===== src/rtl/lathe_star_delta_seq.sv =====
// Star-delta spindle starter: sequences main/star/delta contactors with interlock,
// break-before-make dead time, main-contactor feedback supervision and a latched fault path.
module lathe_star_delta_seq #(
    parameter int unsigned CW         = 28,
    parameter int unsigned STAR_TIME  = 250_000_000,
    parameter int unsigned DEADTIME   = 2_500_000,
    parameter int unsigned FB_TIMEOUT = 5_000_000
) (
    input  logic       clk,
    input  logic       rst_n,
    input  logic       ena,
    input  logic       run_req,
    input  logic       estop,
    input  logic       ovl_trip,
    input  logic       main_fb,
    input  logic       fault_clr,
    output logic       k_main,
    output logic       k_star,
    output logic       k_delta,
    output logic       fault,
    output logic [1:0] fault_code,
    output logic [2:0] state_o
);

    typedef enum logic [2:0] {
        S_IDLE  = 3'd0,
        S_STAR  = 3'd1,
        S_DEAD  = 3'd2,
        S_DELTA = 3'd3,
        S_FAULT = 3'd4
    } state_t;

    localparam logic [CW-1:0] STAR_LAST = CW'(STAR_TIME - 1);
    localparam logic [CW-1:0] DEAD_LAST = CW'(DEADTIME - 1);
    localparam logic [CW-1:0] FB_LIM    = CW'(FB_TIMEOUT);
    localparam logic [CW-1:0] CNT_MAX   = '1;

    state_t        state_q, state_d;
    logic [CW-1:0] cnt_q, cnt_d, cnt_inc;
    logic [1:0]    code_q, code_d;
    logic          k_main_q, k_star_q, k_delta_q, fault_q;
    logic          fault_hit;
    logic [1:0]    fault_hit_code;

    always_comb begin
        state_d        = state_q;
        cnt_d          = cnt_q;
        code_d         = code_q;
        fault_hit      = 1'b0;
        fault_hit_code = 2'd0;
        cnt_inc        = (cnt_q == CNT_MAX) ? cnt_q : cnt_q + 1'b1;

        // Fault supervision runs in every state except FAULT; estop wins over overload over feedback.
        if (state_q != S_FAULT) begin
            if (estop) begin
                fault_hit      = 1'b1;
                fault_hit_code = 2'd1;
            end else if (ovl_trip) begin
                fault_hit      = 1'b1;
                fault_hit_code = 2'd2;
            end else if (((state_q == S_STAR) && (cnt_q >= FB_LIM) && !main_fb) ||
                         (((state_q == S_DEAD) || (state_q == S_DELTA)) && !main_fb)) begin
                fault_hit      = 1'b1;
                fault_hit_code = 2'd3;
            end
        end

        if (fault_hit) begin
            state_d = S_FAULT;
            cnt_d   = '0;
            code_d  = fault_hit_code;
        end else begin
            case (state_q)
                S_IDLE: begin
                    cnt_d = '0;
                    if (run_req) state_d = S_STAR;
                end
                S_STAR: begin
                    if (!run_req) begin
                        state_d = S_IDLE;
                        cnt_d   = '0;
                    end else if (cnt_q == STAR_LAST) begin
                        state_d = S_DEAD;
                        cnt_d   = '0;
                    end else begin
                        cnt_d = cnt_inc;
                    end
                end
                S_DEAD: begin
                    if (!run_req) begin
                        state_d = S_IDLE;
                        cnt_d   = '0;
                    end else if (cnt_q == DEAD_LAST) begin
                        state_d = S_DELTA;
                        cnt_d   = '0;
                    end else begin
                        cnt_d = cnt_inc;
                    end
                end
                S_DELTA: begin
                    cnt_d = '0;
                    if (!run_req) state_d = S_IDLE;
                end
                S_FAULT: begin
                    cnt_d = '0;
                    // Leaving FAULT needs an explicit ack with every cause gone and no pending run.
                    if (fault_clr && !estop && !ovl_trip && !run_req) begin
                        state_d = S_IDLE;
                        code_d  = 2'd0;
                    end
                end
                default: begin
                    state_d = S_IDLE;
                    cnt_d   = '0;
                    code_d  = 2'd0;
                end
            endcase
        end
    end

    // Coils are decoded from the next state so they change on the same edge as state_q.
    always_ff @(posedge clk or negedge rst_n) begin
        if (!rst_n) begin
            state_q   <= S_IDLE;
            cnt_q     <= '0;
            code_q    <= 2'd0;
            k_main_q  <= 1'b0;
            k_star_q  <= 1'b0;
            k_delta_q <= 1'b0;
            fault_q   <= 1'b0;
        end else if (ena) begin
            state_q   <= state_d;
            cnt_q     <= cnt_d;
            code_q    <= code_d;
            k_main_q  <= (state_d == S_STAR) || (state_d == S_DEAD) || (state_d == S_DELTA);
            k_star_q  <= (state_d == S_STAR);
            k_delta_q <= (state_d == S_DELTA);
            fault_q   <= (state_d == S_FAULT);
        end
    end

    assign k_main     = k_main_q;
    assign k_star     = k_star_q;
    assign k_delta    = k_delta_q;
    assign fault      = fault_q;
    assign fault_code = code_q;
    assign state_o    = state_q;

endmodule


===== config.mk =====
export PLATFORM = asap7
export DESIGN_NAME = lathe_star_delta_seq
export DESIGN_NICKNAME = d
export VERILOG_FILES = /design/src/rtl/lathe_star_delta_seq.sv
export SDC_FILE = /design/constraint.sdc
export NUM_CORES = 1
export LEC_CHECK = 0
export BUFFER_PORTS_ARGS = -buffer_cell BUFx2_ASAP7_75t_R
export CAP_MARGIN = 10
export CORE_MARGIN = 2.5
export CORE_UTILIZATION = 55
export CORNER = TC
export DETAILED_ROUTE_END_ITERATION = 6
export GPL_ROUTABILITY_DRIVEN = 0
export PLACE_DENSITY = 0.86
export SLEW_MARGIN = 20
export SYNTH_ARGS = -nofsm -noshare
export SYNTH_HDL_FRONTEND = slang
export SYNTH_SLANG_ARGS = --single-unit

===== constraint.sdc =====
# times in ps, capacitances in fF
create_clock -name clk -period 330 [get_ports clk]
set_input_delay 33 -clock clk [delete_from_list [all_inputs] [get_ports clk]]
set_output_delay 33 -clock clk [all_outputs]
set_load 0.5 [all_outputs]

==> flow_metrics.tcl <==
set metrics [dict create \
    endpoint "cnt_q[18]" \
    nets 371 \
    p_per_area_nw_per_um2 5615 \
    io_buffers 16 \
    crit_path_end_kind "flop" \
    total_power_w 0.0002540 \
    synth-seq-cells 36 \
    rows 29 \
    finalCriticalPeriod_ps 334.6 \
    antenna_cells 0 \
    ys_warn_count 1 \
    ioPinCount 17 \
    r2r-end "cnt_q[18]" \
    multi_input_area_um2 20.40 \
    syn-cell-area_um2 37.14 \
    place_inst 406 \
    drv_cap 0 \
    tns_ps -23.68 \
    clk_latency_ps 54 \
    max_stage_delay_ps 74 \
    final_common_cell "BUFx3" \
    area.sequential_um2 13.65 \
    cts_made_buffers 5 \
    dp_slack_ps -10.36 \
    clockBufferDepth 2 \
    cp-start-kind "flop" \
    grt_overflow 0 \
    rsz0062_at_grt "true" \
    ys_types 35 \
    first_global_vias 2877 \
    ctsHoldBuffers 0 \
    whs_ps 2.142 \
    tightestPinTransition_ps 157.9 \
    drt-initial-drc-count 96 \
    synth_seq_area_share_pct 36.75 \
    syn_to_final_growth_pct 21.83 \
    worstPathCellList "OR4x1, OR5x1, OR5x1, OA31x2, OA211x2, BUFx6f, OA211x2" \
    clock-sinks 36 \
    violations "negative setup slack" \
    slowest_stage "DFFASRHQNx1" \
    grt_pass1_wl_um 1358 \
    rr_startpoint "cnt_q[15]" \
    reg2reg_depth 7 \
    fin_crit_sh_pct 101.4 \
    cp-startpoint "cnt_q[15]" \
    syn_inst 279 \
    die_w_um 13.22 \
    htreeDepth 2 \
    core_area_um2 63.85 \
    rrSetupSlack_ps -5 \
    leakage_nw 39.82 \
    synth.avg_cell_area_um2 0.1331 \
    min_path_type "in -> async" \
    drc 0 \
    dp_hpwl_um 615.3 \
    dieHeight_um 13.22 \
    start_util_pct 58.16 \
    vias_per_cell 7.308 \
    vias 3084 \
    antenna_left 0 \
    final_hold_viol_count 0 \
    path_depth 7 \
    clk_pin_slew_ps 36 \
    slew_headroom_pct 50.65 \
    mostFrequentLayoutCells "BUFx3, INVx1, DFFASRHQNx1, TIEHIx1" \
    cp_data_arrival_time_ps 383 \
    cp_max_fo 8 \
    fmax_ghz 2.989 \
    status "finished, violations left" \
    wl_per_cell_um 1.988 \
    grt_max_degree 37 \
    grtUsageTotal_pct 5.733 \
    fillCellCount 342 \
    drive_gt1_share_pct 39.84 \
    path_buf_inv 1 \
    fin_skew_ps 5.912 \
    root_buffer "BUFx2" \
    fin_cells 422 \
    crit_family "simple AND/OR/NAND/NOR gates" \
    setup_viol 13 \
    routed_wl_um 839 \
    slew_violations 0 \
    cts_tree "done" \
    critPathRequiredTime_ps 379 \
    worstSetupPathType "reg -> reg" \
    dr.pass1.iters 4 \
    worst_ir_drop_vdd_v 0.001785 \
    setup_slack_ps -4.573 \
    die_area_um2 174.7 \
]
[cell families after synthesis]
| group | share of synthesized area (%) |
|---|---|
| other | 0.1178 |
| AOI/OAI and AO/OA | 27.56 |
| DFF | 36.75 |
| and+or+nand+nor | 23.48 |
| xor gates and xnor gates | 3.023 |
| buffers and inverters | 9.069 |
[how the worst min path moves through the flow]
stage	to	slack [ps]	cells past startpoint	start
after floorplan	cnt_q[0]	12	0	rst_n
after global placement	fault_code[0]	67	1	rst_n
after detailed placement	fault_code[1]	67	1	rst_n
after CTS	fault_code[1]	5	1	rst_n
after global routing	fault_code[0]	4	1	rst_n
final	fault_code[0]	2	1	rst_n
[per-stage QoR]
step / instance area (um2) / util [%]
after floorplan: 38.96 / -
after global placement: 43.35 / 67.89
after detailed placement: 43.35 / 67.89
after CTS: 44.67 / 69.97
after global routing: 45.24 / 70.86
final: 45.24 / 70.86
[state kept, by name, summed over array words and instances, names as in the netlist]
| signal | cells |
|---|---|
| fault | 1 |
| fault_code | 2 |
| k_main | 1 |
| cnt_q | 28 |
| k_delta | 1 |
| k_star | 1 |
| state_o | 2 |
[per-layer routing]
metal  part of all wire [%]  wire length (um)  GRT usage (%)
M2                       35               295          12.35
M6                        0                 0              0
M4                       11                91          1.524
M5                      2.7                23          1.461
M7                        0                 0              0
M3                       51               428          12.24
[where the power goes]
| group | switching (W) | internal (W) | leakage (nW) |
|---|---|---|---|
| combinational | 0.0000432 | 0.0000382 | 33.7 |
| clock | 0.0000452 | 0.0000369 | 0.895 |
| sequential | 0.00000357 | 0.0000869 | 5.18 |
| total | 0.0000920 | 0.000162 | 39.8 |
[layout make-up]
cell class,instances,area share (%)
Multi-Input combinational cell,185,45.09
Clock buffer,7,1.579
Clock inverter,1,0.1611
Inverter,37,3.609
Tie cell,36,3.481
Sequential cell,36,30.16
Timing Repair Buffer,62,12.18
Tap cell,58,3.738
[synthesized netlist by cell type (all sizes together)]
cell type  number  area [um2]
AND2            8      0.6998
AND3            8      0.6998
AND4            7      0.7144
AND5            6      0.6998
AO21           15       1.312
AO22            4      0.5540
AO221           2      0.2916
AO31            1      0.2333
AO32            3      0.3499
AOI21           7      0.8165
AOI211          2      0.3499
BUF            20       1.735
DFFASRHQN      36       13.65
INV            37       1.633
NAND2           8      0.6998
NAND3           2      0.3208
NOR2           11      0.9623
NOR3            1      0.1604
OA21           21       2.143
OA211          19       2.216
OA22            3      0.4374
OA222           2      0.3499
OA31            1      0.2187
OAI21           7      0.8165
OAI22           1      0.1458
OR2             7      0.6124
OR3            14       1.225
OR4            12       1.225
OR5             6      0.6998
TIEHI           1     0.04374
XNOR2           7       1.123
[worst reg2reg max path, stage delays in order, from the launching register on]
cell         delay, ps
DFFASRHQNx1         74
OR4x1               39
OR5x1               38
OR5x1               46
OA31x2              29
OA211x2             44
BUFx6f              28
OA211x2             32
[timing repair]
action | CTS | global route
resized for setup | 5 | 2
setup buffers | 3 | 3
pin swaps | 13 | 16
cloned | 2 | 0
setup endpoints to repair | 28 | 31
Note: power is estimated with default switching activity, not from simulation.
